File: src/rtl/column_pingpong_ctrl.sv
// Two-bank ping-pong column buffer controller: fills one bank while the
// other drains, with per-bank EMPTY/FILLING/FULL/DRAINING tracking.
module column_pingpong_ctrl #(
    parameter int DATA_WIDTH = 8,
    parameter int COL_LEN    = 9
) (
    input  logic                  clk,
    input  logic                  reset,
    input  logic                  mode,
    input  logic                  wr_valid,
    input  logic [DATA_WIDTH-1:0] wr_data,
    output logic                  wr_ready,
    input  logic                  rd_start,
    output logic                  rd_busy,
    output logic                  rd_valid,
    output logic                  rd_last,
    output logic [1:0]            bank_wr_req,
    output logic [DATA_WIDTH-1:0] bank_wr_data,
    output logic [1:0]            bank_rd_req,
    output logic                  bank_rd_en,
    output logic                  bank_mode,
    output logic [1:0]            bank_full
);

    typedef enum logic [1:0] {
        EMPTY    = 2'd0,
        FILLING  = 2'd1,
        FULL     = 2'd2,
        DRAINING = 2'd3
    } bank_st_e;

    localparam logic [3:0] LAST = 4'(COL_LEN - 1);

    bank_st_e bank_q [2];
    bank_st_e bank_d [2];

    logic                  wsel_q, wsel_d;
    logic                  rsel_q, rsel_d;
    logic [3:0]            wr_cnt_q, wr_cnt_d;
    logic [3:0]            rd_cnt_q, rd_cnt_d;
    logic                  drain_q, drain_d;
    logic                  valid_q, valid_d;
    logic                  last_q, last_d;
    logic [1:0]            wr_req_q, wr_req_d;
    logic [DATA_WIDTH-1:0] wr_data_q, wr_data_d;
    logic                  mode_q, mode_d;

    logic wr_fire;
    logic rd_fire;
    logic all_empty;

    assign wr_ready  = (bank_q[wsel_q] == EMPTY) || (bank_q[wsel_q] == FILLING);
    assign rd_busy   = drain_q | valid_q;
    assign wr_fire   = wr_valid & wr_ready;
    assign rd_fire   = rd_start & ~rd_busy & (bank_q[rsel_q] == FULL);
    assign all_empty = (bank_q[0] == EMPTY) && (bank_q[1] == EMPTY);

    always_comb begin
        bank_d[0] = bank_q[0];
        bank_d[1] = bank_q[1];
        wsel_d    = wsel_q;
        rsel_d    = rsel_q;
        wr_cnt_d  = wr_cnt_q;
        rd_cnt_d  = rd_cnt_q;
        drain_d   = drain_q;
        wr_req_d  = 2'b00;
        wr_data_d = wr_data_q;
        mode_d    = mode_q;

        if (wr_fire) begin
            wr_req_d[wsel_q] = 1'b1;
            wr_data_d        = wr_data;
            if (wr_cnt_q == LAST) begin
                bank_d[wsel_q] = FULL;
                wr_cnt_d       = 4'd0;
                wsel_d         = ~wsel_q;
            end else begin
                bank_d[wsel_q] = FILLING;
                wr_cnt_d       = wr_cnt_q + 4'd1;
            end
        end

        // Writer and reader never touch the same bank in one cycle.
        if (rd_fire) begin
            bank_d[rsel_q] = DRAINING;
            drain_d        = 1'b1;
            rd_cnt_d       = 4'd0;
        end else if (drain_q) begin
            if (rd_cnt_q == LAST) begin
                bank_d[rsel_q] = EMPTY;
                drain_d        = 1'b0;
                rd_cnt_d       = 4'd0;
                rsel_d         = ~rsel_q;
            end else begin
                rd_cnt_d = rd_cnt_q + 4'd1;
            end
        end

        valid_d = drain_q;
        last_d  = drain_q && (rd_cnt_q == LAST);

        if (all_empty && !rd_busy) begin
            mode_d = mode;
        end
    end

    always_ff @(posedge clk) begin
        if (reset) begin
            bank_q[0] <= EMPTY;
            bank_q[1] <= EMPTY;
            wsel_q    <= 1'b0;
            rsel_q    <= 1'b0;
            wr_cnt_q  <= 4'd0;
            rd_cnt_q  <= 4'd0;
            drain_q   <= 1'b0;
            valid_q   <= 1'b0;
            last_q    <= 1'b0;
            wr_req_q  <= 2'b00;
            wr_data_q <= '0;
            mode_q    <= 1'b0;
        end else begin
            bank_q[0] <= bank_d[0];
            bank_q[1] <= bank_d[1];
            wsel_q    <= wsel_d;
            rsel_q    <= rsel_d;
            wr_cnt_q  <= wr_cnt_d;
            rd_cnt_q  <= rd_cnt_d;
            drain_q   <= drain_d;
            valid_q   <= valid_d;
            last_q    <= last_d;
            wr_req_q  <= wr_req_d;
            wr_data_q <= wr_data_d;
            mode_q    <= mode_d;
        end
    end

    assign rd_valid     = valid_q;
    assign rd_last      = last_q;
    assign bank_wr_req  = wr_req_q;
    assign bank_wr_data = wr_data_q;
    assign bank_rd_req  = drain_q ? (rsel_q ? 2'b10 : 2'b01) : 2'b00;
    assign bank_rd_en   = drain_q;
    assign bank_mode    = mode_q;
    assign bank_full    = {bank_q[1] == FULL, bank_q[0] == FULL};

endmodule

File: config.mk
export PLATFORM = asap7
export DESIGN_NAME = column_pingpong_ctrl
export DESIGN_NICKNAME = d
export VERILOG_FILES = /design/src/rtl/column_pingpong_ctrl.sv
export SDC_FILE = /design/constraint.sdc
export NUM_CORES = 1
export LEC_CHECK = 0
export ABC_CLOCK_PERIOD_IN_PS = 160
export BUFFER_PORTS_ARGS = -buffer_cell BUFx2_ASAP7_75t_R
export CORE_MARGIN = 2.5
export CORE_UTILIZATION = 24
export CORNER = BC
export CTS_CLUSTER_DIAMETER = 5
export DETAILED_ROUTE_END_ITERATION = 12
export MAX_ROUTING_LAYER = M5
export SETUP_SLACK_MARGIN = 30.0
export SLEW_MARGIN = 20
export SYNTH_ARGS = -nofsm -noshare
export SYNTH_HDL_FRONTEND = slang
export SYNTH_SLANG_ARGS = --single-unit
File: constraint.sdc
# times in ps, capacitances in fF
create_clock -name clk -period 160 [get_ports clk]
set_clock_uncertainty 10 [all_clocks]
set_input_delay 32 -clock clk [delete_from_list [all_inputs] [get_ports clk]]
set_output_delay 32 -clock clk [all_outputs]
set_load 1 [all_outputs]
==> results of run 1 <==
==> layout by cell type, fill, tap and decap left out <==
| cell | n |
|---|---|
| BUFx3 | 48 |
| AND4x2 | 2 |
| OA211x2 | 10 |
| AOI21x1 | 4 |
| OR3x2 | 2 |
| AND3x2 | 1 |
| OR5x1 | 1 |
| OAI21x1 | 3 |
| XNOR2x1 | 1 |
| INVx4 | 1 |
| OR4x1 | 1 |
| NOR2x1 | 6 |
| INVx3 | 1 |
| DFFHQNx1 | 30 |
| BUFx4f | 3 |
| NAND2x2 | 3 |
| OR3x1 | 4 |
| BUFx12 | 1 |
| OR2x2 | 1 |
| OA21x2 | 11 |
| NAND2x1 | 5 |
| INVx1 | 21 |
| AND3x1 | 8 |
| INVx2 | 3 |
| BUFx2 | 18 |
| NAND3x1 | 1 |
| BUFx6f | 13 |
| AND4x1 | 1 |
| AND3x4 | 1 |
| AOI211x1 | 1 |
| AO21x1 | 16 |
| NOR2x2 | 3 |
| AND2x4 | 3 |
| AND2x2 | 7 |
==> worst paths after layout <==
path,endpoint
worst max-delay path,bank_full[0]
worst min-delay path,bank_wr_data[6]
worst max register to register,rd_cnt_q[3]
worst min register to register,wr_cnt_q[3]
==> layout make-up <==
| type | count | share of cell area [%] |
|---|---|---|
| repair buffers | 75 | 23.99 |
| inverters | 26 | 4.177 |
| clock buffers | 8 | 2.623 |
| well taps | 66 | 6.411 |
| flip-flops and latches | 30 | 29.14 |
| multi-input cells | 96 | 33.66 |
==> routing by layer <==
metal	vias up	track usage, %
M1	675	-
M2	809	5.184
M3	63	5.215
M4	31	0.9587
M5	0	1.872
M6	0	-
M7	-	-
==> kinds of logic after synthesis <==
logic type,Yosys count
and+or+nand+nor,50
AOI/OAI and AO/OA,45
buffers and inverters,33
DFF,30
xor gates and xnor gates,1
==> repair_timing <==
item,4_1_cts,5_1_grt
pin swaps,5,11
setup buffers,17,7
setup endpoints to repair,48,48
gates resized for setup,46,2
==> sequential cells by signal, indices dropped and copies added, names as in the netlist, 2 cells and up, named ones only <==
| register | cells |
|---|---|
| bank_q | 4 |
| wr_cnt_q | 4 |
| bank_wr_req | 2 |
| rd_cnt_q | 4 |
| bank_wr_data | 8 |
==> stage by stage <==
stage               hold slack (ps)  cell area (um^2)
floorplan                     33.03             20.32
global placement              35.90             25.54
detailed placement            35.43             25.54
CTS                           1.784             29.35
global route                 0.1106             30.02
finish                        2.973             30.02
==> cell usage after synthesis (3+ instances only) <==
| library cell | n | area [um^2] |
|---|---|---|
| INVx1 | 25 | 1.094 |
| OA21x2 | 11 | 1.123 |
| OAI21x1 | 3 | 0.3499 |
| DFFHQNx1 | 30 | 8.748 |
| AO21x1 | 16 | 1.400 |
| BUFx3 | 3 | 0.2624 |
| AOI21x1 | 4 | 0.4666 |
| AND2x2 | 10 | 0.8748 |
| OR3x1 | 4 | 0.3499 |
| NOR2x1 | 8 | 0.6998 |
| NAND2x1 | 7 | 0.6124 |
| AND3x1 | 9 | 0.7873 |
| OA211x2 | 10 | 1.166 |
==> critical path, cell delays in order (launching register included) <==
cell,delay [ps]
DFFHQNx1,45
BUFx3,19
INVx2,5
BUFx3,12
AND2x4,13
BUFx6f,11
==> power by group <==
group | total (W) | leakage (nW) | internal (W) | switching [W]
sequential | 0.000293 | 4.89 | 0.000290 | 0.00000325
clock | 0.000206 | 0.576 | 0.000107 | 0.0000991
combinational | 0.0000798 | 17.3 | 0.0000474 | 0.0000324
==> flow_summary.toml, run 1 <==
[outcome]
status = "complete, but fails checks"
violations = "negative setup slack"

[synthesis]
synth.net_count = 172
ys.flop_type = "DFFHQNx1"
ys_seq_elements = 30
synth_comb_area_leader = "simple AND/OR/NAND/NOR gates"
synthAdderAreaFrac_pct = 0
synth.avg_cell_area_um2 = 0.1270
yosysSeqAreaShare_pct = 43.32
synth-compound-area-share_pct = 23.18
synthCells = 159
synth_xor_area_share_pct = 0.8664
synthArstFlopShare_pct = 0
synth_area_um2 = 20.19
synthSimpleGateAreaFrac_pct = 23.39
ys_warn_count = 1
synth.distinct_cells = 28

[floorplanning]
rows = 33
die_h_um = 14.17
die_area_um2 = 200.8
fp.coreArea_um2 = 81.31
initial_utilization_pct = 24.83
ios = 33
die_w_um = 14.17

[global_routing]
grt-ovfl-total = 0
grt_pass1_wl_um = 686
grt_max_degree = 20
grt_pass1_vias = 1543
grtUsageTotal_pct = 3.512

[clocking]
path_clk_slew_ps = 21
clock_path_buffers = 2
cts_sinks = 30
numCtsBuffers = 5
cts_tree = "done"
htree_num_levels = 2
cts_hold_buf = 0
clock_latency_ps = 37
cts-root-buf = "BUFx2"

[power_and_ir_drop]
peakVddDrop_v = 0.004771
leakagePower_nw = 22.78
power.density_nw_per_um2 = 19280
finalPower_w = 0.0005788

[sta]
setup_viol = 20
hold_viol = 0
worstMarginPinSlew_ps = 46.16
finalMaxSlewViolations = 0
final.setup.worst_slack_ps = -24.42
finalWorstPathRequiredPeriod_ps = 184.4
max_slew_margin_pct = 85.58
fmax_mhz = 5422
fin_crit_sh_pct = 115.3
rsz0062_at_grt = "yes"
fin_setup_tns_ps = -217.4

[flow_run]
maxCapViolCount = 0

[setup_path]
crit_start = "bank_q[0][1]"
rrSetupSlack_ps = -18
crit_path_end_kind = "output port"
worstPathMaxFanout = 2
worst_r2r_startpoint = "bank_q[0][1]"
reg2reg_depth = 7
critPathRequiredTime_ps = 118
startpoint_type = "register"
crit_type = "reg2out"
arrival_ps = 142

[min_path]
hold_depth = 2
min_from = "wr_data[6]"
hold_path_class = "in2reg"

[routing]
viasPerCell = 5.243
drc_errors = 0
drtAntennaViolNets = 0
wl_m3_um = 204
initialDrtViolationCount = 23
m2_length_um = 166
drt-pass1-iter-count = 4
highest_layer = "M5"
wirelength_um = 439
m4_length_um = 28
wl_per_cell_um = 1.458
vias = 1578

[final_layout]
syn_to_final_growth_pct = 48.67
fill_cells = 421
multiInputGateArea_um2 = 10.10
nets = 247
diodes = 0
drive_above_1_share_pct = 56.17
post-route-util_pct = 36.92
final_cells = 301
register_area_um2 = 8.748

[placement]
pre_cts_ws_ps = -13.61
portBuffers = 32
dp_hpwl_um = 332
dp_cells = 269
place_congestion = 0.5567
(Power assumes the default switching activity.)
==> run 2, diff against run 1 <==
--- a/config.mk
+++ b/config.mk
@@ -10,3 +10,3 @@
 export CORE_MARGIN = 2.5
-export CORE_UTILIZATION = 24
+export CORE_UTILIZATION = 40
 export CORNER = BC
@@ -15,2 +15,3 @@
 export MAX_ROUTING_LAYER = M5
+export PLACE_DENSITY = 0.65
 export SETUP_SLACK_MARGIN = 30.0
--- a/constraint.sdc
+++ b/constraint.sdc
@@ -5,2 +5,2 @@
 set_output_delay 32 -clock clk [all_outputs]
-set_load 1 [all_outputs]
+set_load 0.5 [all_outputs]
==> run 2 against run 1 <==
- the run still ends with negative setup slack unresolved
- register-to-register slack improved by 5 ps
- maximum frequency is 1.1% lower
- via count is 4.1% higher
- critical path type unchanged
==> flow_summary.toml, run 2 (synthesis results as in run 1) <==
[outcome]
status = "complete, but fails checks"
violations = "negative setup slack"

[floorplanning]
rows = 25
ios = 33
fp.coreArea_um2 = 47.39
initial_utilization_pct = 42.61
die_h_um = 12.11
die_area_um2 = 146.5
die_w_um = 12.11

[flow_run]
maxCapViolCount = 0

[final_layout]
layout_common_cells = "53 x BUFx3, 30 x DFFHQNx1, 22 x INVx1"
mostFrequentLayoutCell = "BUFx3"
syn_to_final_growth_pct = 51.34
post-route-util_pct = 64.49
multiInputGateArea_um2 = 10.32
drive_above_1_share_pct = 57.44
final_cells = 292
fill_cells = 251
nets = 254
diodes = 0
largest_reg_flops = 8
register_area_um2 = 8.748

[power_and_ir_drop]
p_sw_share_pct = 23.29
peakVddDrop_v = 0.004501
finalPower_w = 0.0005827
p_switching_w = 0.0001357
pwr-share-clk_pct = 35.5
internal_power_w = 0.0004470
p_comb_share_pct = 14.2
power.density_nw_per_um2 = 19070
leakagePower_nw = 24.30
seqPwrFrac_pct = 50.3

[global_routing]
grt_pass1_wl_um = 726
grtUsageTotal_pct = 4.987
grt_max_degree = 20
grt-ovfl-total = 0
grt_pass1_vias = 1599

[setup_path]
rrSetupSlack_ps = -13
reg2reg_depth = 7
startpoint_type = "register"
crit_path_end_kind = "output port"
crit_type = "reg2out"
worstPathMaxFanout = 2
r2r_end = "rd_cnt_q[3]"
critPathRequiredTime_ps = 118
worst_r2r_startpoint = "bank_rd_en"
arrival_ps = 144

[clocking]
clock_path_buffers = 2
clock_latency_ps = 37
htree_num_levels = 2
cts_tree = "done"
numCtsBuffers = 5
path_clk_slew_ps = 22
cts-root-buf = "BUFx2"
cts_sinks = 30

[routing]
viasPerCell = 5.623
vias = 1642
initialDrtViolationCount = 43
wl_per_cell_um = 1.565
drtAntennaViolNets = 0
drt-pass1-iter-count = 3
wirelength_um = 457
drc_errors = 0

[sta]
rsz0062_at_grt = "yes"
worstMarginPinSlew_ps = 46.82
finalWorstPathRequiredPeriod_ps = 186.4
setup_viol = 19
max_slew_margin_pct = 85.37
fin_hold_ws_ps = 2.919
final.setup.worst_slack_ps = -26.42
hold_viol = 0
fin_crit_sh_pct = 116.5
finalMaxSlewViolations = 0
fmax_mhz = 5364

[placement]
portBuffers = 32
place_congestion = 0.5501
pre_cts_ws_ps = -8.569
dp_cells = 260
dp_hpwl_um = 352.5

[min_path]
hold_depth = 2
min_from = "wr_data[7]"
hold_end = "bank_wr_data[7]"
hold_path_class = "in2reg"
## run 2: cell types whose count changed in the layout (fill, tap and decap cells not counted), sizes merged
cell  change
BUF       +7
## run 2: power by group through the flow
stage	registers (W)	clock network, W	logic (W)
3_5_place_dp	0.000304	0	0.0000656
2_1_floorplan	0.000306	0	0.0000407
6_report	0.000293	0.000207	0.0000827
5_1_grt	0.000294	0.000217	0.0000869
3_3_place_gp	0.000304	0	0.0000644
4_1_cts	0.000293	0.000209	0.0000774
## run 2: routing by layer
layer	share of wire, %	routed length [um]	vias up	track usage [%]
M1	-	-	689	-
M2	37	167	851	7.083
M3	51	234	73	8.255
M4	6.6	30	29	1.720
M5	5.5	25	0	1.454
M6	0	0	0	-
M7	0	0	-	-
## run 2: critical path, stage by stage (launching register included)
cell and delay, ps:
DFFHQNx1 46, BUFx3 19, INVx2 6, BUFx3 13, AND2x4 14, BUFx6f 10
## run 2: worst max-delay path by stage
stage,from,endpoint,slack [ps],depth (start not counted)
after floorplan,bank_q[1][1],wr_cnt_q[2],-4,5
final,bank_q[0][1],bank_full[0],-26,5
after CTS,bank_q[0][1],bank_full[0],-27,5
after global routing,bank_q[0][1],bank_full[0],-31,5
after global placement,register,bank_q[0][1],-6,5
after detailed placement,register,bank_q[0][1],-9,5
## run 2: what timing repair did
item                       4_1_cts  5_1_grt
setup buffers                   15        9
gates resized for setup         54        2
hold endpoints to repair         0        0
hold buffers                     0        0
pin swaps                       13        5
setup endpoints to repair       48       49
## run 2: cell type report
class / count / area share [%]
Tap cell: 50 / 4.771
Sequential cell: 30 / 28.63
Timing Repair Buffer: 82 / 26.15
Inverter: 26 / 4.103
Multi-Input combinational cell: 96 / 33.78
Clock buffer: 8 / 2.576
## run 2: per-stage QoR
| stage | area (um^2) | setup TNS, ps |
|---|---|---|
| 6_report | 30.56 | -156.6 |
| 5_1_grt | 30.56 | -228.4 |
| 4_1_cts | 29.71 | -144.7 |
| 3_5_place_dp | 25.63 | -52.34 |
| 3_3_place_gp | 25.63 | -27.70 |
| 2_1_floorplan | 20.27 | -32.61 |
==> run 3, diff against run 2 <==
Settings changed: PLACE_DENSITY 0.65 to 0.63.
==> run 3 against run 2 <==
- the flow still finishes with violations (negative setup slack)
- final cell count shrank 1.7%
- register-to-register slack lost 7 ps
- maximum frequency grew 0.83%
- non-clock buffer count shrank 5
- core utilization shrank 1.9 points
- highest routed layer unchanged
- wire length shrank 0.66%
- sequential cell count is the same
- first-iteration DRC count shrank 26%
- total power shrank 1.1%
- count of clock-buffer cells in the layout is the same
- global-route usage shrank 0.060 points
==> flow_summary.toml, run 3 (synthesis results as in run 1) <==
[outcome]
status = "complete, but fails checks"
violations = "negative setup slack"

[routing]
m2_length_um = 166
drt-pass1-iter-count = 3
initialDrtViolationCount = 32
vias = 1622
drtAntennaViolNets = 0
m4_length_um = 29
wl_per_cell_um = 1.582
wl_m3_um = 236
drc_errors = 0
wirelength_um = 454
viasPerCell = 5.652

[final_layout]
largest_reg_flops = 8
final_cells = 287
drive_above_1_share_pct = 56.54
nets = 249
fill_cells = 276
syn_to_final_growth_pct = 46.86
layout_common_cells = "53 x BUFx3, 30 x DFFHQNx1, 22 x INVx1"
diodes = 0
mostFrequentLayoutCell = "BUFx3"

[setup_path]
r2r_end = "rd_cnt_q[2]"
worstPathMaxFanout = 2
crit_path_end_kind = "output port"
endpoint = "bank_full[0]"
startpoint_type = "register"
arrival_ps = 143
worst_r2r_startpoint = "bank_q[0][1]"
crit_type = "reg2out"
reg2reg_depth = 7
crit_start = "bank_q[0][1]"
critPathRequiredTime_ps = 118
rrSetupSlack_ps = -20

[sta]
max_slew_margin_pct = 84.73
finalWorstPathRequiredPeriod_ps = 184.9
final.setup.worst_slack_ps = -24.89
fin_hold_ws_ps = 3.075
fin_setup_tns_ps = -326.4
finalMaxSlewViolations = 0
fin_crit_sh_pct = 115.6
setup_viol = 28
worstMarginPinSlew_ps = 48.86
hold_viol = 0
rsz0062_at_grt = "yes"
fmax_mhz = 5408

[global_routing]
grtUsageTotal_pct = 4.926
grt_max_degree = 20
grt_pass1_wl_um = 723
grt_pass1_vias = 1592
grt-ovfl-total = 0

[placement]
place_congestion = 0.5532
portBuffers = 32
dp_hpwl_um = 335.7
dp_cells = 254

[clocking]
numCtsBuffers = 5
path_clk_slew_ps = 22
clock_path_buffers = 2
cts_hold_buf = 0
cts_sinks = 30
htree_num_levels = 2
cts-root-buf = "BUFx2"
clock_latency_ps = 37
cts_tree = "done"

[floorplanning]
die_w_um = 12.11
ios = 33
initial_utilization_pct = 42.61
die_h_um = 12.11
die_area_um2 = 146.5
rows = 25
fp.coreArea_um2 = 47.39

[flow_run]
maxCapViolCount = 0

[min_path]
hold_path_class = "in2reg"

[power_and_ir_drop]
peakVddDrop_v = 0.005941
leakagePower_nw = 23.00
power.density_nw_per_um2 = 19430
finalPower_w = 0.0005762
## run 3: layout make-up
class	instances	area [um^2]	share of cell area (%)
Inverter	26	1.239	4.179
Clock buffer	8	0.7873	2.655
Tap cell	50	1.458	4.916
Sequential cell	30	8.748	29.50
Timing Repair Buffer	77	7.261	24.48
Multi-Input combinational cell	96	10.16	34.27
## run 3: worst min-delay path by stage
stage | cells after the start | start | slack [ps] | to
floorplan | 1 | wr_cnt_q[3] | 33 | wr_cnt_q[3]
global placement | 2 | rd_cnt_q[3] | 39 | rd_cnt_q[3]
global route | 2 | wr_data[4] | 1 | bank_wr_data[4]
CTS | 2 | wr_data[6] | 3 | bank_wr_data[6]
finish | 2 | wr_data[7] | 3 | bank_wr_data[7]
detailed placement | 2 | rd_cnt_q[1] | 40 | rd_cnt_q[1]
## run 3: metal layers
layer,share of wire [%],vias to the layer above,track usage [%]
M1,-,679,-
M2,37,855,6.920
M3,52,60,7.970
M4,6.4,28,2.043
M5,4.8,0,1.426
M6,0,0,-
M7,0,-,-
## run 3: worst max-delay path: stages, from the launching register on
cell	delay [ps]
DFFHQNx1	46
BUFx3	19
INVx2	5
BUFx3	12
AND2x4	13
BUFx6f	10
## run 3: where the power goes
part | switching (W) | internal [W]
registers | 0.00000334 | 0.000290
clock network | 0.0000982 | 0.000107
logic | 0.0000313 | 0.0000467
## run 3: stage by stage
step	instance area, um^2	utilization, %	setup WS [ps]
2_1_floorplan	20.27	-	-4.064
3_3_place_gp	25.11	52.98	-6.883
3_5_place_dp	25.11	52.98	-10.22
4_1_cts	28.58	60.31	-26.10
5_1_grt	29.66	62.58	-31.19
6_report	29.66	62.58	-24.89
## run 3: timing repair
item,4_1_cts,5_1_grt
gates resized for setup,45,3
endpoints found under the setup margin,48,48
pin swaps,8,2
setup buffers,14,10
gates cloned,0,1
